## config.mk

```make
export PLATFORM = asap7
export DESIGN_NAME = event_injector
export DESIGN_NICKNAME = d
export VERILOG_FILES = /design/src/rtl/event_pkg.sv /design/src/rtl/event_fifo.sv /design/src/rtl/event_injector.sv
export SDC_FILE = /design/constraint.sdc
export NUM_CORES = 1
export LEC_CHECK = 0
export ABC_AREA = 1
export BUFFER_PORTS_ARGS = -buffer_cell BUFx3_ASAP7_75t_R
export CAP_MARGIN = 15
export CORE_ASPECT_RATIO = 0.75
export CORE_MARGIN = 1
export CORE_UTILIZATION = 50
export CORNER = TC
export DETAILED_ROUTE_END_ITERATION = 6
export PLACE_DENSITY = 0.8
export SLEW_MARGIN = 20
export SYNTH_ARGS = -nofsm -noshare
export SYNTH_HDL_FRONTEND = slang
export SYNTH_SLANG_ARGS = --single-unit
```

## constraint.sdc

```tcl
# times in ps, capacitances in fF
create_clock -name clk -period 410 [get_ports clk]
set_input_delay 41 -clock clk [delete_from_list [all_inputs] [get_ports clk]]
set_output_delay 41 -clock clk [all_outputs]
set_load 1 [all_outputs]
```

## src/rtl/event_pkg.sv

```systemverilog
// event_pkg: shared record type, FSM states and widths for the event injector.
package event_pkg;
  localparam int NUM_INPUTS = 2;
  localparam int EV_TS_W = 32;
  localparam int EV_DATA_W = 32;
  typedef struct packed {
    logic [EV_TS_W-1:0] ts;
    logic [NUM_INPUTS-1:0] mask;
    logic [EV_DATA_W-1:0] x1;
    logic [EV_DATA_W-1:0] x2;
  } record_t;
  typedef enum logic [1:0] {EMPTY, WAIT, FIRE} state_t;
endpackage

```

## src/rtl/event_fifo.sv

```systemverilog
// event_fifo: synchronous record FIFO with async flush.
module event_fifo
  import event_pkg::*;
#(
  parameter int DEPTH = 4
) (
  input  logic clk,
  input  logic rst,
  input  logic push,
  input  logic pop,
  input  record_t din,
  output record_t dout,
  output logic full,
  output logic empty,
  output logic [$clog2(DEPTH):0] count
);
  localparam int AW = $clog2(DEPTH);
  record_t mem_q [DEPTH];
  logic [AW-1:0] wr_q, rd_q;
  logic [AW:0] cnt_q;
  logic wr, rd;
  assign wr = push && !full;
  assign rd = pop && !empty;
  assign full = cnt_q == (AW+1)'(DEPTH);
  assign empty = cnt_q == '0;
  assign count = cnt_q;
  assign dout = mem_q[rd_q];
  always_ff @(posedge clk) begin
    if (wr) mem_q[wr_q] <= din;
  end
  always_ff @(posedge clk or posedge rst) begin
    if (rst) begin
      wr_q <= '0;
      rd_q <= '0;
      cnt_q <= '0;
    end else begin
      if (wr) wr_q <= wr_q + 1'b1;
      if (rd) rd_q <= rd_q + 1'b1;
      cnt_q <= cnt_q + (AW+1)'(wr) - (AW+1)'(rd);
    end
  end
endmodule

```

## src/rtl/event_injector.sv

```systemverilog
// event_injector: replays timestamped host records as one-cycle monitor input events.
module event_injector
  import event_pkg::*;
#(
  parameter int DATA_W = EV_DATA_W,
  parameter int TS_W = EV_TS_W,
  parameter int DEPTH = 4
) (
  input  logic clk,
  input  logic rst,
  input  logic en,
  input  logic in_valid,
  output logic in_ready,
  input  logic [TS_W-1:0] in_ts,
  input  logic [1:0] in_new,
  input  logic [DATA_W-1:0] in_x1,
  input  logic [DATA_W-1:0] in_x2,
  output logic [DATA_W-1:0] x1,
  output logic [DATA_W-1:0] x2,
  output logic newX1,
  output logic newX2,
  output logic [TS_W-1:0] time_now,
  output logic late,
  output logic ord_err
);
  localparam int CW = $clog2(DEPTH) + 1;
  state_t state_q, state_d;
  record_t rec, head;
  logic full, empty, push, pop;
  logic [CW-1:0] count;
  logic [TS_W-1:0] time_q, last_ts_q;
  logic [DATA_W-1:0] x1_q, x2_q;
  logic [1:0] new_q;
  logic late_q, ord_q, pend_q;
  assign rec = '{in_ts, in_new, in_x1, in_x2};
  assign in_ready = !full;
  assign push = in_valid && in_ready;
  assign pop = state_q == FIRE;
  event_fifo #(.DEPTH(DEPTH)) u_fifo (
    .clk(clk), .rst(rst), .push(push), .pop(pop), .din(rec), .dout(head),
    .full(full), .empty(empty), .count(count)
  );
  always_comb begin
    state_d = state_q == EMPTY ? (empty ? EMPTY : WAIT) :
              state_q == WAIT  ? (en && head.ts <= time_q ? FIRE : WAIT) :
              (count != CW'(1) || push ? WAIT : EMPTY);
  end
  // lateness is judged at the WAIT decision, so an on-time record is not
  // flagged just because the counter moved on during the FIRE stage
  always_ff @(posedge clk or posedge rst) begin
    if (rst) begin
      state_q <= EMPTY;
      time_q <= '0;
      last_ts_q <= '0;
      x1_q <= '0;
      x2_q <= '0;
      new_q <= '0;
      late_q <= 1'b0;
      ord_q <= 1'b0;
      pend_q <= 1'b0;
    end else begin
      state_q <= state_d;
      if (en && time_q != '1) time_q <= time_q + 1'b1;
      new_q <= pop ? head.mask : 2'b00;
      if (pop && head.mask[0]) x1_q <= head.x1;
      if (pop && head.mask[1]) x2_q <= head.x2;
      if (state_q == WAIT) pend_q <= head.ts < time_q;
      if (pop) late_q <= late_q | pend_q;
      if (push) begin
        ord_q <= ord_q | (in_ts < last_ts_q);
        last_ts_q <= in_ts;
      end
    end
  end
  assign x1 = x1_q;
  assign x2 = x2_q;
  assign newX1 = new_q[0];
  assign newX2 = new_q[1];
  assign time_now = time_q;
  assign late = late_q;
  assign ord_err = ord_q;
endmodule
```

* Word-level counts from Yosys, hierarchy flattened
Memory sizes are Yosys's and may differ from the RTL's. Cells that the tools add are included.
Storage, ports and cells: latch bits 0, output and inout bits 101, logic and storage cells 48, memory bits (read-only) 0, register bits after elaboration 142, RAM bits 392, memories kept 1
Memory list:
- u_fifo.mem_q | depth 4, bits a word 98, read ports 1, clocked after memory_dff 0, write ports 1, line event_fifo.sv:18 | record_t mem_q [DEPTH];
Operators by class: multiply operators 0, magnitude comparators 3, add/sub/neg operators 5, reduce and logical (&&, ||, !) cells 12, bitwise gates (word level) 2, equality and inequality tests 5, div/mod/pow operators 0, shift-type cells 0, mux-type cells 8
Operators by type and width (number):
- $lt 32x32->1 | 2
- $add 32x1->32 const B | 1
- $le 32x32->1 | 1
- $ne 32x32->1 const B | 1
- $mux 2 | 4
- $logic_and 1x1->1 | 7
- $add 2x1->2 const B | 2
- $mux 1 | 4
- $add 3x1->3 | 1
- $eq 3x3->1 const B | 1
- $logic_not 3->1 | 1
- $ne 3x1->1 const B | 1
- $sub 3x1->3 | 1
- $eq 2x1->1 const B | 1
- $eq 2x2->1 const B | 1
- $logic_not 1->1 | 2
- $logic_not 2->1 | 1
- $or 1x1->1 | 2
- $logic_or 1x1->1 | 1

* Logic depth before layout (Yosys ltp)
depth after elaboration 7, depth in mapped cells 16

* Cells and area by module
Synthesis repeated with hierarchy kept, for this count alone.
Second synthesis, totals: cells, all modules 2737, area total of the unflattened synthesis 381.894 µm²
Modules (own cells, without submodules):
- event_fifo | instances 1, area an instance 260.705 µm², cells an instance 1859
- event_injector | instances 1, area an instance 121.189 µm², cells an instance 878

* Worst setup path before layout
Ideal clock, no wire load.
path type flip-flop to flip-flop, from register time_q[2] (netlist: time_now[2]), to register time_q[17] (netlist: time_now[17]), library setup time 28.2 ps, arrival 353.4 ps, cell stages (with the launch flop) 15, setup slack 28.4 ps, required time 381.8 ps, buffers on the path 1, cell sequence DFFASRHQNx1 -> INVx3 -> NAND2x2 -> NOR2x2 -> INVx2 -> NOR2x2 -> NAND2x2 -> NOR2x2 -> AND3x4 -> NAND2x2 -> NOR3x1 -> AOI21x1 -> BUFx3 -> NAND2x1 -> OAI21x1
On the way: longest elaborated chain between the ends 2
Ends and longest elaborated chain:
- start, declared | line event_injector.sv:31 | logic [TS_W-1:0] time_q, last_ts_q;
- start signal, assigned | line event_injector.sv:63 | if (en && time_q != '1) time_q <= time_q + 1'b1;
- parallel branches: the longest is 2 deep, another holds $add 32x1->32
Several ways; the timed one is not identified. A chain may end at the register's enable or synchronous reset.

* Final worst setup path
from register u_fifo.rd_q[0], to register state_q[0]
On the way: longest elaborated chain between the ends 6
Ends and longest elaborated chain:
- start, declared | line event_fifo.sv:19 | logic [AW-1:0] wr_q, rd_q;
- start signal, assigned | line event_fifo.sv:38 | if (rd) rd_q <= rd_q + 1'b1;
- $mem_v2 4x98
- $le 32x32->1 | line event_injector.sv:45 | state_q == WAIT ? (en && head.ts <= time_q ? FIRE : WAIT) :
- $logic_and 1x1->1 | line event_injector.sv:45
- $mux 2 (2 in a row) | line event_injector.sv:45
- $mux 2 | line event_injector.sv:44 | state_d = state_q == EMPTY ? (empty ? EMPTY : WAIT) :
- net state_d[0] | line event_injector.sv:27 | state_t state_q, state_d;
- end signal, assigned | line event_injector.sv:62 | state_q <= state_d;
- end, declared | line event_injector.sv:27
The timed path passes the listed nets, and every way through them passes these cells.

==> results.md <==
Floorplanning:
- The die is 34.4 um wide.
- 203 I/O pins were placed.
- The floorplan step defined a die boundary enclosing 903 um2.
- The floorplan step defined a core boundary enclosing 776 um2.
- Measured along the y axis, the die boundary spans 26.3 um.
- The initial core utilization is 50.6%.
- The number of placement rows is 89.

Power:
- Per report_power, the sequential group accounts for 37.0% of the total.
- The clock network burns 13.5% of the power.
- The switching power summed over all nets is 3.24 mW.
- The combinational group share of total power is 49.5%.
- The leakage component of the power is 364 nW.
- The maximum vdd drop is 8.56 mV.
- The switching part of the total is 37.1%.
- The power density relative to cell area is 19000 nW/um2.
- The total internal power is 5.48 mW.

CTS:
- The clock tree root driver cell is BUFx8_ASAP7_75t_R.
- The maximum clock path buffer count is 3.
- The number of H-tree levels is 1.
- The number of clock sinks seen by CTS is 534.
- The clock-pin slew reported for the worst setup and hold paths after clock tree synthesis is 21 ps.
- The clock latency on the worst-skew pair is 105 ps.
- Clock tree synthesis inserted a total of 28 buffers.
- The clock tree from TritonCTS is built.

STA:
- At the pin with the least slew margin, the transition time is 278 ps.
- The setup skew after layout is 13.8 ps.
- Derived from the worst setup path, the maximum achievable clock frequency is 2320 MHz.
- The number of hold violations in the final report is 0.
- Setup violations remaining at the end of the flow were counted as 8.
- The post-layout minimum cycle time is 432 ps.
- The total negative slack is -59.9 ps.
- The final worst-path setup slack is -21.9 ps.
- The number of pins with negative max-slew slack in the final report is 0.
- The worst pin sits at a relative slew slack of 13.3%.
- The worst path uses 105% of the clock period.

Placement:
- The placer's final routability congestion estimate is 0.560.
- The HPWL reported at the end of detailed placement is 5270 um.
- Input and output buffers added on the ports amount to 202.
- The number of placed cells counting well taps is 3502.
- After detailed placement, the total cell area comes to 419 um2.
- At the placement stage, the worst setup path has a slack of 12.8 ps.

Route:
- The detailed-router iteration count before antenna repair is 4.
- In this run the remaining antenna-violating nets after routing total 0.
- The highest signal layer in the routed design is M5.
- The number of vias per cell after detailed routing is 7.08.
- The detailed router finished its first iteration with 478 violations.
- The total M3 wirelength after detailed routing is 3760 um.
- Detailed routing placed a total of 881 um of wire on M4.
- After detailed routing, the average wire length per cell comes to 2.07 um.
- The M2 wire length is 3300 um.
- The number of DRC violations after detailed routing is 0.
- The aggregate routed wire length is 8140 um.
- The detailed-route via count is 27800.

Critical path:
- Counting cells, the worst reg-to-reg path comes to 13.
- The longest individual stage delay on the worst path is 79 ps.
- The kind of cell with the highest combined delay on the critical path is simple AND/OR/NAND/NOR gates.
- The data required time of the worst path is 485 ps.
- For flop-to-flop paths, the worst setup slack is -22 ps.
- Walking the worst path, the cells encountered are BUFx12f > OAI21x1 > AOI21x1 > NOR2x1 > XOR2x2 > NAND2x1 > NOR2x1 > NAND2x1 > NOR2x1 > OAI21x1 > NAND2x1 > AOI21x1 > OAI21x1.
- The total buffers and inverters traversed by the critical path is 1.
- The cell with the largest stage delay on the worst path is DFFASRHQNx1_ASAP7_75t_R.
- The critical path is of the flip-flop to flip-flop type.
- The kind of end point of the critical path is a flip-flop.
- Data arrives at the worst endpoint at 507 ps.
- STA classifies the critical path startpoint as a flip-flop.
- The start of the worst register-to-register path is u_fifo.rd_q[0].
- In this run the worst path has a maximum fanout of 71.
- In this run the critical register-to-register path is captured at state_q[0].

Global route:
- The sum of overflow across all layers after global routing is 0.
- The via count of the first global-routing pass came to 25709.
- Entering global routing, the biggest net connects 118 pins.
- In the global route stage, overall resource usage came out at 10.7%.
- The first-pass GRT wire length is 12900 um.

Logic synthesis:
- The fraction of registers with async set or reset after synthesis is 26.6%.
- The cell count after synthesis came out at 3047.
- After synthesis the netlist holds a flip-flop and latch count of 534.
- The share of synthesized area in the top cell type comes to 29.1%.
- The top flip-flop cell by instance count after synthesis is DFFHQNx1_ASAP7_75t_R.
- Sequential cells were found to cover 42.8% of the synthesized design area.
- By area the synthesized netlist is led by DFFHQNx1_ASAP7_75t_R (29%), NAND2x1_ASAP7_75t_R (15%), DFFASRHQNx1_ASAP7_75t_R (14%), OA21x2_ASAP7_75t_R (11%), NOR2x1_ASAP7_75t_R (6.3%).
- The mean post-synth cell area is 0.129 um2.
- For this run, the number of Yosys warnings is 1.
- Summed over all instances, the cell type with the most area after synthesis is DFFHQNx1_ASAP7_75t_R.
- The number of different library cells used by synthesis comes to 42.
- After synthesis the cells add up to 393 um2.

Flow run:
- The count of max-cap constraint violations is 0.

Status:
- The checks that failed: negative setup slack.
- The flow ran to the end, but the final reports show violations.

Final layout:
- The most frequent standard cell in the layout excluding fill and tap cells is NAND2x1_ASAP7_75t_R.
- The final standard cell count with taps included and fillers excluded is 3929.
- The number of antenna diodes in the final layout is 0.
- The post-route cell area is 460 um2.
- The number of filler instances in the final layout is 3863.
- The top cell types in the final layout, fill and taps aside, are NAND2x1_ASAP7_75t_R (676), OA21x2_ASAP7_75t_R (421), DFFHQNx1_ASAP7_75t_R (392), BUFx2_ASAP7_75t_R (367), INVx1_ASAP7_75t_R (306).
- The area taken by multi-input logic gates is 196 um2.
- The fraction of layout cells with a size suffix above 1 is 33.2%.
- The layout net count is 3787.
- The area growth from synthesis to layout is 17.0%.
- Across the whole layout, storage elements account for 168 um2.

Min path:
- For hold timing, the worst endpoint is u_fifo.mem_q[0][59].
- The tightest min-delay check is of the input port to flip-flop type.
- The number of cells on the worst hold path is 4.
- In this run the most critical hold path is launched from in_x1[27].
## flip-flops by register name (all words and copies together), names as in the netlist, 2 cells and up
signal        cells
new_q             2
u_fifo.wr_q       2
x2               32
time_now         32
u_fifo.count      3
u_fifo.rd_q       2
state_q           2
x1               32
last_ts_q        32
u_fifo.mem_q    392
## area by class of cell
cell class / instances / area share, %
inverters: 311 / 3.01
multi-input cells: 2002 / 42.6
well taps: 223 / 1.41
flip-flops and latches: 534 / 36.6
clock inverters: 11 / 0.276
tie cells: 142 / 1.35
clock buffers: 41 / 2.52
repair buffers: 665 / 12.2
## worst max-delay path by stage
stage / from / end / cells after the start
6_report: u_fifo.rd_q[0] / state_q[0] / 13
5_1_grt: u_fifo.rd_q[0] / state_q[0] / 13
4_1_cts: u_fifo.rd_q[1] / state_q[0] / 15
3_5_place_dp: u_fifo.rd_q[1] / state_q[0] / 15
3_3_place_gp: u_fifo.rd_q[1] / state_q[0] / 15
2_1_floorplan: time_now[2] / time_now[17] / 14
## per-layer routing
| layer | vias to the layer above | track usage [%] |
|---|---|---|
| M1 | 10908 | - |
| M2 | 15191 | 27.6 |
| M3 | 1521 | 20.8 |
| M4 | 180 | 2.22 |
| M5 | 0 | 1.58 |
| M6 | 0 | 0 |
| M7 | - | 0 |
## worst min-delay path: stages
cell                delay [ps]
BUFx2_ASAP7_75t_R           15
BUFx3_ASAP7_75t_R           17
BUFx2_ASAP7_75t_R           22
OA21x2_ASAP7_75t_R          24
## power groups by stage
stage          logic, mW  clock network, mW  registers, mW
2_1_floorplan       3.55                  0           3.23
3_3_place_gp        4.03                  0           3.27
3_5_place_dp        4.07                  0           3.27
4_1_cts             4.25               1.18           3.23
5_1_grt             4.52               1.22           3.26
6_report            4.31               1.18           3.22
## metrics by stage
stage          total power [mW]  hold slack, ps  utilization (%)
5_1_grt                    9.01           0.161             59.2
3_5_place_dp               7.34            56.6             54.0
2_1_floorplan              6.78            48.9                -
3_3_place_gp               7.30            56.3             54.0
4_1_cts                    8.66          0.0330             59.0
6_report                   8.71            1.90             59.2
## Yosys cell counts, types with 2 or more instances
| cell | instances |
|---|---|
| NAND2x1_ASAP7_75t_R | 679 |
| OA21x2_ASAP7_75t_R | 421 |
| DFFHQNx1_ASAP7_75t_R | 392 |
| INVx1_ASAP7_75t_R | 307 |
| NOR2x1_ASAP7_75t_R | 285 |
| AO21x1_ASAP7_75t_R | 175 |
| BUFx2_ASAP7_75t_R | 173 |
| DFFASRHQNx1_ASAP7_75t_R | 142 |
| OAI21x1_ASAP7_75t_R | 128 |
| AOI21x1_ASAP7_75t_R | 70 |
| AO32x1_ASAP7_75t_R | 65 |
| XOR2x2_ASAP7_75t_R | 43 |
| AND3x1_ASAP7_75t_R | 34 |
| AND2x2_ASAP7_75t_R | 19 |
| BUFx3_ASAP7_75t_R | 19 |
| OR3x1_ASAP7_75t_R | 18 |
| NOR3x1_ASAP7_75t_R | 12 |
| AO22x1_ASAP7_75t_R | 7 |
| NOR2x2_ASAP7_75t_R | 7 |
| NAND3x1_ASAP7_75t_R | 5 |
| OR4x1_ASAP7_75t_R | 5 |
| BUFx6f_ASAP7_75t_R | 4 |
| AO221x1_ASAP7_75t_R | 3 |
| BUFx4f_ASAP7_75t_R | 3 |
| INVx2_ASAP7_75t_R | 3 |
| NAND2x2_ASAP7_75t_R | 3 |
| OA211x2_ASAP7_75t_R | 3 |
| OR5x1_ASAP7_75t_R | 3 |
| AOI211x1_ASAP7_75t_R | 2 |
| AOI22x1_ASAP7_75t_R | 2 |
| MAJx2_ASAP7_75t_R | 2 |
| OAI22x1_ASAP7_75t_R | 2 |
| XNOR2x2_ASAP7_75t_R | 2 |
## cell families after synthesis
logic type               Yosys count  synth area share [%]
AND/OR/NAND/NOR                 1074                  24.5
other                              1                0.0111
flip-flops                       534                  42.8
AO/OA/AOI/OAI                    879                  23.4
buffers and inverters            510                  7.35
adder cells (fa/ha/maj)            3                 0.119
XOR/XNOR                          46                  1.88
## what timing repair did
item                                    in CTS  in global routing
hold endpoints to repair                   471                  8
setup buffers                                0                 10
resized for setup                            0                 12
hold buffers                               360                  5
endpoints found under the setup margin       0                 40
(Power assumes the default switching activity.)
